File: src/rtl/activity_gate_ctrl_pkg.sv
// Shared types and helpers for the activity/clock-gate controller.
package activity_pkg;

  // Per-channel clock-gate handshake states.
  typedef enum logic [1:0] {
    ACTIVE   = 2'd0,
    GATE_REQ = 2'd1,
    GATED    = 2'd2,
    WAKE_REQ = 2'd3
  } ch_state_e;

  // Saturating increment. Operands are carried at 64 bits so that one helper
  // serves any counter width up to 64. The caller narrows the result back.
  function automatic logic [63:0] sat_inc(input logic [63:0] value,
                                          input logic [63:0] max_value);
    logic [63:0] result;
    if (value >= max_value) begin
      result = max_value;
    end else begin
      result = value + 64'd1;
    end
    return result;
  endfunction

endpackage

File: src/rtl/activity_gate_ch.sv
// One channel: saturating idle counter, recent-activity window and the
// four-phase clock-gate request/acknowledge FSM. All outputs are registers.
module activity_gate_ch
  import activity_pkg::*;
#(
  parameter int W     = 16,
  parameter int WIN_W = 4
) (
  input  logic             clk,
  input  logic             rst_n,
  input  logic             activity_pulse,
  input  logic             periph_en,
  input  logic [W-1:0]     idle_thresh,
  input  logic [WIN_W-1:0] activity_window,
  input  logic             gate_ack,
  output logic [W-1:0]     idle_count,
  output logic             recent_activity,
  output logic             gate_req,
  output logic             gated,
  output logic             wake_irq
);

  localparam logic [W-1:0] CNT_ONES = {W{1'b1}};

  logic [W-1:0]     cnt_r;
  logic [W-1:0]     cnt_next;
  logic [WIN_W-1:0] win_r;
  logic [WIN_W-1:0] win_next;
  ch_state_e        state_r;
  ch_state_e        state_next;
  logic             wake_next;
  logic             recent_r;
  logic             gate_req_r;
  logic             gated_r;
  logic             wake_irq_r;

  // Idle counter next value: clear on disable or activity, else saturate upward.
  always_comb begin
    cnt_next = cnt_r;
    if (!periph_en) begin
      cnt_next = {W{1'b0}};
    end else if (activity_pulse) begin
      cnt_next = {W{1'b0}};
    end else begin
      cnt_next = W'(sat_inc(64'(cnt_r), 64'(CNT_ONES)));
    end
  end

  // Window counter next value: reload on every pulse, count down to zero.
  always_comb begin
    win_next = win_r;
    if (!periph_en) begin
      win_next = {WIN_W{1'b0}};
    end else if (activity_pulse) begin
      win_next = activity_window;
    end else if (win_r != {WIN_W{1'b0}}) begin
      win_next = win_r - {{(WIN_W-1){1'b0}}, 1'b1};
    end else begin
      win_next = win_r;
    end
  end

  // Handshake FSM next state; an abort in GATE_REQ beats a same-cycle ack,
  // and only an activity-caused exit from GATED raises the wake interrupt.
  always_comb begin
    state_next = state_r;
    wake_next  = 1'b0;
    case (state_r)
      ACTIVE: begin
        if (periph_en && (idle_thresh != {W{1'b0}}) &&
            (cnt_r >= idle_thresh) && !activity_pulse) begin
          state_next = GATE_REQ;
        end else begin
          state_next = ACTIVE;
        end
      end
      GATE_REQ: begin
        if (activity_pulse || !periph_en) begin
          state_next = WAKE_REQ;
        end else if (gate_ack) begin
          state_next = GATED;
        end else begin
          state_next = GATE_REQ;
        end
      end
      GATED: begin
        if (activity_pulse || !periph_en) begin
          state_next = WAKE_REQ;
          wake_next  = activity_pulse;
        end else begin
          state_next = GATED;
        end
      end
      WAKE_REQ: begin
        if (!gate_ack) begin
          state_next = ACTIVE;
        end else begin
          state_next = WAKE_REQ;
        end
      end
      default: begin
        state_next = ACTIVE;
      end
    endcase
  end

  // State, counters and registered output decode of the next state.
  always_ff @(posedge clk or negedge rst_n) begin
    if (!rst_n) begin
      state_r    <= ACTIVE;
      cnt_r      <= {W{1'b0}};
      win_r      <= {WIN_W{1'b0}};
      recent_r   <= 1'b0;
      gate_req_r <= 1'b0;
      gated_r    <= 1'b0;
      wake_irq_r <= 1'b0;
    end else begin
      state_r    <= state_next;
      cnt_r      <= cnt_next;
      win_r      <= win_next;
      recent_r   <= (win_next != {WIN_W{1'b0}});
      gate_req_r <= (state_next == GATE_REQ) || (state_next == GATED);
      gated_r    <= (state_next == GATED);
      wake_irq_r <= wake_next;
    end
  end

  assign idle_count      = cnt_r;
  assign recent_activity = recent_r;
  assign gate_req        = gate_req_r;
  assign gated           = gated_r;
  assign wake_irq        = wake_irq_r;

endmodule

File: src/rtl/activity_gate_ctrl.sv
// N-channel activity monitor and clock-gate request controller. Each channel
// is independent; only the activity window length is shared.
module activity_gate_ctrl
  import activity_pkg::*;
#(
  parameter int N     = 4,
  parameter int W     = 16,
  parameter int WIN_W = 4
) (
  input  logic               clk,
  input  logic               rst_n,
  input  logic [N-1:0]       activity_pulse,
  input  logic [N-1:0]       periph_en,
  input  logic [N*W-1:0]     idle_thresh,
  input  logic [WIN_W-1:0]   activity_window,
  input  logic [N-1:0]       gate_ack,
  output logic [N*W-1:0]     idle_count,
  output logic [N-1:0]       recent_activity,
  output logic [N-1:0]       gate_req,
  output logic [N-1:0]       gated,
  output logic [N-1:0]       wake_irq
);

  // Per-channel idle counters, kept as a named array for hierarchical access.
  logic [W-1:0] idle_counter [N];

  for (genvar g = 0; g < N; g++) begin : g_ch
    activity_gate_ch #(
      .W     (W),
      .WIN_W (WIN_W)
    ) u_ch (
      .clk             (clk),
      .rst_n           (rst_n),
      .activity_pulse  (activity_pulse[g]),
      .periph_en       (periph_en[g]),
      .idle_thresh     (idle_thresh[g*W +: W]),
      .activity_window (activity_window),
      .gate_ack        (gate_ack[g]),
      .idle_count      (idle_counter[g]),
      .recent_activity (recent_activity[g]),
      .gate_req        (gate_req[g]),
      .gated           (gated[g]),
      .wake_irq        (wake_irq[g])
    );

    assign idle_count[g*W +: W] = idle_counter[g];
  end

endmodule

File: config.mk
export PLATFORM = asap7
export DESIGN_NAME = activity_gate_ctrl
export DESIGN_NICKNAME = d
export VERILOG_FILES = /design/src/rtl/activity_gate_ctrl_pkg.sv /design/src/rtl/activity_gate_ch.sv /design/src/rtl/activity_gate_ctrl.sv
export SDC_FILE = /design/constraint.sdc
export NUM_CORES = 1
export LEC_CHECK = 0
export BUFFER_PORTS_ARGS = -buffer_cell BUFx4_ASAP7_75t_R
export CAP_MARGIN = 20
export CORE_MARGIN = 1.2
export CORE_UTILIZATION = 60
export CORNER = TC
export DETAILED_ROUTE_END_ITERATION = 8
export PLACE_DENSITY = 0.9
export SYNTH_ARGS = -nofsm -noshare
export SYNTH_HDL_FRONTEND = slang
export SYNTH_SLANG_ARGS = --single-unit
File: constraint.sdc
# times in ps, capacitances in fF
create_clock -name clk -period 1150 [get_ports clk]
set_clock_uncertainty 10 [all_clocks]
set_input_delay 172.5 -clock clk [delete_from_list [all_inputs] [get_ports clk]]
set_output_delay 172.5 -clock clk [all_outputs]
set_load 2 [all_outputs]
==> results of run 1 <==
==> flip-flops by register name, indices dropped and copies added, names as in the netlist <==
signal / flops
g_ch.u_ch.win_r: 16
g_ch.u_ch.state_r: 8
g_ch.u_ch.gated: 4
g_ch.u_ch.gate_req: 4
g_ch.u_ch.wake_irq: 4
g_ch.u_ch.idle_count: 64
g_ch.u_ch.recent_activity: 4
==> worst max-delay path: cells and delay by family, from the launching register on <==
| kind | cells | cell delay (ps) |
|---|---|---|
| AO/OA/AOI/OAI | 1 | 39 |
| flip-flops | 1 | 81 |
| AND/OR/NAND/NOR | 6 | 289 |
==> report_power, final <==
part	leakage (nW)	internal, W	switching [W]
combinational	87.9	0.0000362	0.0000293
sequential	15.6	0.0000808	0.0000112
clock	1.94	0.0000232	0.0000336
==> stage by stage <==
stage / area, um^2 / std cells / hold WS, ps / worst slack (ps) / util (%)
2_1_floorplan: 106.6 / 865 / 58.03 / 738.3 / -
3_3_place_gp: 122.5 / 1076 / 61.93 / 706.5 / 74.51
3_5_place_dp: 122.5 / 1076 / 61.98 / 705.6 / 74.51
4_1_cts: 124.1 / 1091 / 61.19 / 713.9 / 75.49
5_1_grt: 124.1 / 1091 / 62.55 / 700.5 / 75.49
6_report: 124.1 / 1091 / 61.50 / 709.7 / 75.49
==> cell families after synthesis <==
group           Yosys count  synth area share (%)
other cells               1               0.04286
xor+xnor                 69                 10.84
simple gates            234                 21.21
fa+ha+maj                12                 1.543
compound gates          181                 19.54
buf+inv                 161                 8.186
flops                   104                 38.63
==> worst max path at each step <==
stage | end | slack [ps] | start | depth (start not counted)
after floorplan | g_ch[2].u_ch.state_r[0] | 738 | idle_thresh[36] | 7
after global placement | g_ch[2].u_ch.state_r[0] | 706 | idle_thresh[36] | 8
after detailed placement | g_ch[2].u_ch.state_r[0] | 706 | idle_thresh[36] | 8
after CTS | g_ch[0].u_ch.idle_count[6] | 714 | g_ch[0].u_ch.idle_count[0] | 7
after global routing | g_ch[0].u_ch.idle_count[4] | 700 | g_ch[0].u_ch.idle_count[0] | 7
final | g_ch[0].u_ch.idle_count[6] | 710 | g_ch[0].u_ch.idle_count[0] | 7
==> placed cells by master, fill, tap and decap left out, types with 2 or more instances in the layout <==
cell type	n
NAND3x1	2
OAI22x1	2
BUFx4	170
AND3x1	31
INVx1	116
AND4x1	3
AOI211x1	2
AOI21x1	7
OAI21x1	20
NAND2x1	13
OA21x2	56
OR4x1	29
NOR2x1	21
OR2x2	27
XOR2x2	8
DFFASRHQNx1	104
AO22x1	2
OA222x2	2
OR5x1	16
BUFx2	2
XNOR2x2	61
MAJx2	12
OR3x1	48
AND2x2	42
AO21x1	42
OA211x2	29
AO221x1	5
OA22x2	12
TIEHIx1	104
==> area by class of cell <==
class	count	share of cell area, %
clock buffers	13	1.163
well taps	94	2.208
repair buffers	162	13.31
multi-input cells	496	43.69
flip-flops and latches	104	31.76
inverters	116	4.087
tie cells	104	3.664
clock inverters	2	0.1292
==> metal layers <==
| metal | share of wire (%) | up-vias | track usage [%] |
|---|---|---|---|
| M7 | 0.051 | - | 0.07123 |
| M6 | 0 | 2 | 0.05241 |
| M5 | 5.6 | 6 | 4.140 |
| M4 | 10 | 113 | 2.890 |
| M3 | 49 | 466 | 19.77 |
| M2 | 35 | 4107 | 22.10 |
| M1 | - | 2942 | - |
==> flow_metrics.tcl, run 1 <==
set metrics [dict create \
    vias 7636 \
    hp-start "g_ch[3].u_ch.idle_count[15]" \
    nets 1075 \
    cts.sinks 104 \
    cts_setup_buffers 0 \
    ys_types 32 \
    die_y_um 15.44 \
    viasPerCell 6.999 \
    core_area_um2 164.5 \
    htreeDepth 3 \
    reg2reg_to "g_ch[0].u_ch.idle_count[6]" \
    wl_m4_um 197 \
    start_util_pct 62.06 \
    ys_seq_area_share_pct 38.63 \
    wl_mm 1.973 \
    multi_input_area_um2 54.24 \
    rsz0062_at_grt "no" \
    dieArea_um2 238.5 \
    grt_usage_pct 9.995 \
    clk-insertion-delay-late_ps 67 \
    critPathKind "reg2reg" \
    synth-main-ff-cell "DFFASRHQNx1" \
    critPathArrivalTime_ps 479 \
    syn_avg_cell_area_um2 0.1339 \
    final.setup.tns_ps 0 \
    cts.clk_slew.worst_paths_ps 28 \
    ant_nets 0 \
    area_growth_syn_to_layout_pct 21.64 \
    slew_violations 0 \
    post-route-drc-count 0 \
    wl_m3_um 967 \
    cts_buffer_depth 2 \
    power.density_mw_per_mm2 1727 \
    crit_path_max_fanout 12 \
    numCtsBuffers 9 \
    grt_first_pass_wirelength_mm 3.235 \
    worstHoldPathType "reg2reg" \
    diodes 0 \
    p_leak_nw 105.4 \
    vdd_drop_max_mv 0.7184 \
    synth.most_common_cell "INVx1" \
    gp_congestion 0.5782 \
    seqCellArea_um2 39.42 \
    tritoncts "built" \
    drv_cap 0 \
    clock.fmax_mhz 2271 \
    routedLengthm2_um 695 \
    syn-cell-area_um2 102.1 \
    yosysTopAreaCellShare_pct 38.63 \
    holdPathStages 1 \
    endpoint_kind "flop" \
    fin_crit_sh_pct 38.29 \
    ctsResizeCount 0 \
    num_io_pins 162 \
    worst_ep_required_time_ps 1189 \
    fill_cells 822 \
    drive_gt1_share_pct 42.83 \
    hold_path_end "g_ch[3].u_ch.idle_count[15]" \
    dr.pass1.iters 4 \
    relSlewSlack_pct 34.02 \
    yosysWarnings 1 \
    final-setup-viol-count 0 \
    rows 47 \
    gr-total-overflow 0 \
    grt_pass1_vias 7136 \
    cp-start-kind "flop" \
    synth_seq_cells 104 \
    drtIter0Drc 133 \
    period_needed_ps 440.3 \
    chipWidth_um 15.44 \
    synthArstFlopShare_pct 100.0 \
    holdBufCountCts 0 \
    hold_violations 0 \
    synth.area.top_cells "DFFASRHQNx1 39%, XNOR2x2 9.6%, OA21x2 5.6%" \
    worst_pin_slew_ps 211.1 \
    crit_chain "OR5x1 > OR2x2 > OR4x1 > OR5x1 > OR2x2 > NOR3x1 > OA21x2" \
    hpwl_mm 1.555 \
    status "finished clean" \
    total_power_w 0.0002144 \
    cp_slowest_cell "DFFASRHQNx1" \
    postSynthCellCount 762 \
    grt_max_degree 59 \
    io_buffers 161 \
    rrSetupSlack_ps 710 \
    synth_common_cells "116 x INVx1, 104 x DFFASRHQNx1, 61 x XNOR2x2" \
    cts_root_buf "BUFx4" \
    wl_per_cell_um 1.808 \
    synth_top_area_cell "DFFASRHQNx1" \
    worst_r2r_path_depth 7 \
    r2r-start "g_ch[0].u_ch.idle_count[0]" \
    cpPeakStageDelay_ps 81 \
]
Power figures use the tool's default switching activity.
==> inputs of run 2 (changes only) <==
--- a/config.mk
+++ b/config.mk
@@ -5,13 +5,14 @@
 export SDC_FILE = /design/constraint.sdc
 export NUM_CORES = 1
 export LEC_CHECK = 0
+export ABC_AREA = 1
 export BUFFER_PORTS_ARGS = -buffer_cell BUFx4_ASAP7_75t_R
 export CAP_MARGIN = 20
 export CORE_MARGIN = 1.2
-export CORE_UTILIZATION = 60
+export CORE_UTILIZATION = 52
 export CORNER = TC
 export DETAILED_ROUTE_END_ITERATION = 8
-export PLACE_DENSITY = 0.9
+export PLACE_DENSITY = 0.82
 export SYNTH_ARGS = -nofsm -noshare
 export SYNTH_HDL_FRONTEND = slang
 export SYNTH_SLANG_ARGS = --single-unit
==> constraint.sdc (replaced) <==
# times in ps, capacitances in fF
create_clock -name clk -period 390 [get_ports clk]
set_clock_uncertainty 10 [all_clocks]
set_input_delay 58.5 -clock clk [delete_from_list [all_inputs] [get_ports clk]]
set_output_delay 58.5 -clock clk [all_outputs]
set_load 2 [all_outputs]
==> flow_metrics.tcl, run 2 <==
set metrics [dict create \
    ys_types 38 \
    fin_crit_sh_pct 88.84 \
    clkPwrFrac_pct 25.6 \
    nets 1181 \
    power.density_mw_per_mm2 5526 \
    gr-total-overflow 0 \
    rsz0062_at_grt "no" \
    synth.area.top_cells "DFFASRHQNx1 35%, AOI21x1 8.7%, XOR2x2 8.3%" \
    final.setup.tns_ps 0 \
    seqPwrFrac_pct 37.5 \
    wl_m4_um 179 \
    ant_nets 0 \
    power.switching_w 0.0002658 \
    hpwl_mm 1.693 \
    p_leak_nw 106.3 \
    grt_max_degree 105 \
    relSlewSlack_pct 10.97 \
    intPower_w 0.0004826 \
    drive_gt1_share_pct 31.34 \
    synth_common_cells "150 x INVx1, 104 x DFFASRHQNx1, 88 x NOR2x1" \
    largest_reg_flops 64 \
    num_io_pins 162 \
    endpoint_kind "flop" \
    grt_usage_pct 8.506 \
    yosysWarnings 1 \
    ys_seq_area_share_pct 35.08 \
    crit_path_max_fanout 12 \
    vdd_drop_max_mv 2.589 \
    final-setup-viol-count 0 \
    cpLargestDelayFamily "simple AND/OR/NAND/NOR gates" \
    synth.most_common_cell "INVx1" \
    yosysTopAreaCellShare_pct 35.08 \
    vias 7632 \
    total_power_w 0.0007484 \
    switching_share_pct 35.51 \
    syn-cell-area_um2 112.4 \
    critPathArrivalTime_ps 382 \
    fill_cells 1143 \
    rows 53 \
    ctsResizeCount 0 \
    gp_congestion 0.5483 \
    most-common-layout-cells "170 x BUFx4, 150 x INVx1, 104 x DFFASRHQNx1, 104 x TIEHIx1, 88 x NOR2x1" \
    tritoncts "built" \
    routedLengthm2_um 768 \
    worst_ep_required_time_ps 425 \
    whs_ps 5.971 \
    cts_buffer_depth 2 \
    synth_seq_cells 104 \
    topRoutingLayerUsed "M5" \
    grt_pass1_vias 7330 \
    die_y_um 17.10 \
    status "finished clean" \
    hold_violations 0 \
    crit_buf_inv 0 \
    wl_m3_mm 1.000 \
    htreeDepth 3 \
    postSynthCellCount 860 \
    wl_mm 2.030 \
    crit_chain "NOR2x1 > AND2x2 > AND4x2 > NAND2x1 > NOR2x1 > NAND2x1 > AOI21x1" \
    core_area_um2 209.4 \
    cp-start-kind "flop" \
    power_frac_comb_pct 36.9 \
    cp_slowest_cell "DFFASRHQNx1" \
    start_util_pct 53.66 \
    seqCellArea_um2 39.42 \
    cts_setup_buffers 0 \
    mostFrequentLayoutCell "BUFx4" \
    synth_top_area_cell "DFFASRHQNx1" \
    wl_per_cell_um 1.678 \
    chipWidth_um 17.10 \
    grt_first_pass_wirelength_mm 3.351 \
    cts.clk_slew.worst_paths_ps 29 \
    cts_root_buf "BUFx4" \
    syn_avg_cell_area_um2 0.1307 \
    cts.sinks 104 \
    area_growth_syn_to_layout_pct 20.53 \
    numCtsBuffers 9 \
    holdBufCountCts 0 \
    worstHoldPathType "in2async" \
    dr.pass1.iters 4 \
    diodes 0 \
    synth-main-ff-cell "DFFASRHQNx1" \
    slew_violations 0 \
    fin_util_pct 64.67 \
    drv_cap 0 \
    dieArea_um2 292.4 \
    clock.fmax_mhz 2886 \
    worst_pin_slew_ps 284.9 \
    critPathKind "reg2reg" \
    viasPerCell 6.307 \
    cpPeakStageDelay_ps 79 \
    post-route-drc-count 0 \
    drtIter0Drc 135 \
    multi_input_area_um2 62.80 \
    io_buffers 161 \
    clk-insertion-delay-late_ps 68 \
    synthArstFlopShare_pct 100.0 \
    period_needed_ps 346.5 \
]
run 2: changes by cell type after synthesis, sizes merged, moves of 14 or more:
| cell | previous run | this run |
|---|---|---|
| OR5 | 16 | 0 |
| XNOR2 | 61 | 13 |
| OA211 | 29 | 0 |
| OR3 | 48 | 13 |
| OR4 | 29 | 13 |
| OA21 | 56 | 17 |
| OAI21 | 20 | 35 |
| INV | 116 | 157 |
| AOI21 | 7 | 84 |
| AND2 | 42 | 18 |
| NOR2 | 21 | 94 |
| XOR2 | 8 | 58 |
| NAND2 | 13 | 72 |
| NAND3 | 2 | 16 |
run 2: final cells by class:
| class | count | area share (%) |
|---|---|---|
| Clock buffer | 14 | 1.313 |
| Clock inverter | 2 | 0.1507 |
| Inverter | 157 | 5.157 |
| Multi-Input combinational cell | 560 | 46.37 |
| Sequential cell | 104 | 29.11 |
| Tap cell | 106 | 2.282 |
| Tie cell | 104 | 3.359 |
| Timing Repair Buffer | 163 | 12.26 |
run 2: through the flow:
stage                     worst slack, ps  cells  area (um^2)
after CTS                           46.00   1210        135.4
after detailed placement            50.24   1194        133.5
after global routing                31.33   1210        135.4
after global placement              56.21   1194        133.5
after floorplan                     72.35    963        116.9
final                               43.53   1210        135.4
run 2: cells by family after synthesis:
kind of cell,count (synthesis),share of synthesized area (%)
AO/OA/AOI/OAI,194,19.35
XOR/XNOR,71,10.13
adder cells (fa/ha/maj),21,2.452
other,1,0.03893
flip-flops,104,35.08
buffers and inverters,195,8.992
AND/OR/NAND/NOR,274,23.95
run 2: worst register-to-register path, delay by kind of cell, from the launching register on:
| kind | cells | stage delay [ps] |
|---|---|---|
| AOI/OAI and AO/OA | 1 | 26 |
| DFF | 1 | 79 |
| and+or+nand+nor | 6 | 211 |
run 2: path summary, 6_finish.rpt:
| check | start | endpoint | slack, ps | cells after the start |
|---|---|---|---|---|
| min in group clk | activity_pulse[0] | g_ch[0].u_ch.wake_irq | 9 | 2 |
| worst min-delay path | rst_n | g_ch[2].u_ch.idle_count[3] | 6 | 1 |
| worst max-delay path | g_ch[0].u_ch.idle_count[1] | g_ch[0].u_ch.idle_count[7] | 44 | 7 |
| worst max register to register | g_ch[0].u_ch.idle_count[1] | g_ch[0].u_ch.idle_count[7] | 44 | 7 |
| max in group asynchronous | rst_n | g_ch[3].u_ch.idle_count[10] | 281 | 1 |
| worst min register to register | g_ch[2].u_ch.idle_count[13] | g_ch[2].u_ch.idle_count[13] | 61 | 1 |
run 2: routing by layer:
layer,vias up,track usage (%)
M7,-,0
M5,0,2.692
M4,86,2.821
M3,368,17.01
M2,4088,19.08
M1,3090,-
M6,0,0
run 2: power groups by stage:
stage / Clock [W] / Sequential, W / Combinational (W)
after floorplan: 0 / 0.000285 / 0.000213
after global placement: 0 / 0.000288 / 0.000275
after detailed placement: 0 / 0.000288 / 0.000278
after CTS: 0.000195 / 0.000281 / 0.000278
after global routing: 0.000203 / 0.000283 / 0.000291
final: 0.000192 / 0.000281 / 0.000276
==> inputs of run 3 (changes only) <==
--- a/config.mk
+++ b/config.mk
@@ -7,7 +7,6 @@
 export LEC_CHECK = 0
 export ABC_AREA = 1
 export BUFFER_PORTS_ARGS = -buffer_cell BUFx4_ASAP7_75t_R
-export CAP_MARGIN = 20
 export CORE_MARGIN = 1.2
 export CORE_UTILIZATION = 52
 export CORNER = TC
@@ -15,4 +14,6 @@
 export PLACE_DENSITY = 0.82
 export SYNTH_ARGS = -nofsm -noshare
 export SYNTH_HDL_FRONTEND = slang
+export SYNTH_HIERARCHICAL = 1
+export SYNTH_MINIMUM_KEEP_SIZE = 0
 export SYNTH_SLANG_ARGS = --single-unit
==> flow_metrics.tcl, run 3 <==
set metrics [dict create \
    critPathKind "reg2reg" \
    dp.cells 1216 \
    cts.sinks 104 \
    clock.fmax_mhz 3019 \
    ys_seq_area_share_pct 34.26 \
    synthArstFlopShare_pct 100.0 \
    worst_pin_slew_ps 153.2 \
    start_util_pct 53.35 \
    nets 1202 \
    slew_violations 0 \
    grt_max_degree 49 \
    worst_r2r_path_depth 8 \
    gp_congestion 0.5387 \
    synth.most_common_cell "INVx1" \
    synth.area.top_cells "DFFASRHQNx1 34%, AOI21x1 9.8%, NOR2x1 7.7%" \
    critPathArrivalTime_ps 368 \
    status "finished clean" \
    reg2reg_to "g_ch[2].u_ch/idle_count[3]" \
    worstHoldPathType "in2async" \
    synth_seq_cells 104 \
    r2r-start "g_ch[2].u_ch/idle_count[1]" \
    post-route-drc-count 0 \
    crit_path_max_fanout 11 \
    wl_per_cell_um 1.728 \
    rows 54 \
    hpwl_mm 1.777 \
    numCtsBuffers 9 \
    cp_slowest_cell "DFFASRHQNx1" \
    tritoncts "built" \
    final.setup.tns_ps 0 \
    rsz0062_at_grt "no" \
    gr-total-overflow 0 \
    area_growth_syn_to_layout_pct 20.75 \
    synth-main-ff-cell "DFFASRHQNx1" \
    vdd_drop_max_mv 2.544 \
    cpMostUsedCell "NOR2x2" \
    period_needed_ps 331.2 \
    die_y_um 17.28 \
    htreeDepth 3 \
    chipWidth_um 17.28 \
    relSlewSlack_pct 52.13 \
    io_buffers 161 \
    most-common-layout-cells "170 x BUFx4, 108 x INVx1, 104 x DFFASRHQNx1, 104 x TIEHIx1, 101 x NOR2x1" \
    core_area_um2 215.7 \
    rrSetupSlack_ps 59 \
    yosysTopAreaCellShare_pct 34.26 \
    endpoint_kind "flop" \
    whs_ps 2.054 \
    synth_common_cells "108 x INVx1, 104 x DFFASRHQNx1, 101 x NOR2x1" \
    yosysWarnings 36 \
    drv_cap 0 \
    wl_m3_mm 1.050 \
    cts_buffer_depth 2 \
    p_leak_nw 110.1 \
    cp-startpoint "g_ch[2].u_ch/idle_count[1]" \
    cpPeakStageDelay_ps 85 \
    ctsResizeCount 0 \
    ys_types 32 \
    power.density_mw_per_mm2 5169 \
    viasPerCell 6.395 \
    synth_top_area_cell "DFFASRHQNx1" \
    routedLengthm2_um 795 \
    num_io_pins 162 \
    cp.depth 8 \
    grt_usage_pct 8.826 \
    total_power_w 0.0007183 \
    fin_cells 1233 \
    largest_reg_flops 64 \
    fin_crit_sh_pct 84.93 \
    vias 7885 \
    pre_cts_ws_ps 62.33 \
    diodes 0 \
    cp-start-kind "flop" \
    hold_violations 0 \
    mostFrequentLayoutCell "BUFx4" \
    postSynthCellCount 868 \
    ant_nets 0 \
    wl_m4_um 202 \
    cts.clk_slew.worst_paths_ps 30 \
    worst_ep_required_time_ps 427 \
    crit_buf_inv 0 \
    drtIter0Drc 138 \
    setup_ws_ps 58.76 \
    dieArea_um2 298.5 \
    dr.pass1.iters 4 \
    endpoint "g_ch[2].u_ch/idle_count[3]" \
    syn-cell-area_um2 115.1 \
    final-setup-viol-count 0 \
    grt_pass1_vias 7782 \
    syn_avg_cell_area_um2 0.1326 \
    crit_chain "NOR2x2 > NAND2x2 > NOR2x2 > NAND2x2 > NOR2x2 > NAND3x2 > OR3x1 > AOI21x1" \
    clk-insertion-delay-late_ps 67 \
    cts_root_buf "BUFx4" \
    wl_mm 2.131 \
    grt_first_pass_wirelength_mm 3.530 \
    drive_gt1_share_pct 35.73 \
    cpLargestDelayFamily "simple AND/OR/NAND/NOR gates" \
]
[run 3: routing by layer]
layer	part of all wire, %	track usage (%)
M2	37	19.72
M3	49	18.27
M4	9.5	2.466
M5	3.8	2.622
M6	0	0
M7	0	0
[run 3: layout make-up]
class,instances,area (um^2)
tie,104,4.549
tap,108,3.149
fill,1161,76.76
clock buffer,10,1.123
multi-input combinational,612,67.58
sequential,104,39.42
clock inverter,6,0.5103
inverter,121,5.540
timing repair buffer,168,17.09
[run 3: worst min path at each step]
stage	endpoint	slack [ps]
6_report	g_ch[0].u_ch/idle_count[8]	2
3_3_place_gp	g_ch[3].u_ch/state_r[1]	63
5_1_grt	g_ch[0].u_ch/idle_count[8]	2
4_1_cts	g_ch[2].u_ch/win_r[3]	5
3_5_place_dp	g_ch[1].u_ch/state_r[1]	63
2_1_floorplan	g_ch[0].u_ch/gate_req	27
[run 3: repair_timing]
item                      4_1_cts  5_1_grt
hold buffers                    1        0
hold endpoints to repair        8        0
setup buffers                   0        0
[run 3: cell families after synthesis]
family / Yosys count / synth area share (%)
other cells: 4 / 0.1520
flops: 104 / 34.26
xor+xnor: 77 / 10.78
buf+inv: 148 / 6.867
compound gates: 210 / 20.49
simple gates: 325 / 27.45
[run 3: power breakdown]
| group | total [W] | internal, W | leakage, nW | switching (W) |
|---|---|---|---|---|
| logic | 0.000261 | 0.000133 | 92.3 | 0.000128 |
| registers | 0.000287 | 0.000258 | 15.8 | 0.0000296 |
| clock network | 0.000170 | 0.0000601 | 1.97 | 0.000110 |
[run 3: worst register-to-register path: cells and delay by family, from the launching register on]
kind,cells,stage delay [ps]
flip-flops,1,85
AND/OR/NAND/NOR,7,188
AO/OA/AOI/OAI,1,28
[run 3: stage by stage]
step	area, um^2	utilization [%]
2_1_floorplan	119.5	-
3_3_place_gp	137.3	63.63
3_5_place_dp	137.3	63.63
4_1_cts	139.0	64.42
5_1_grt	139.0	64.42
6_report	139.0	64.42
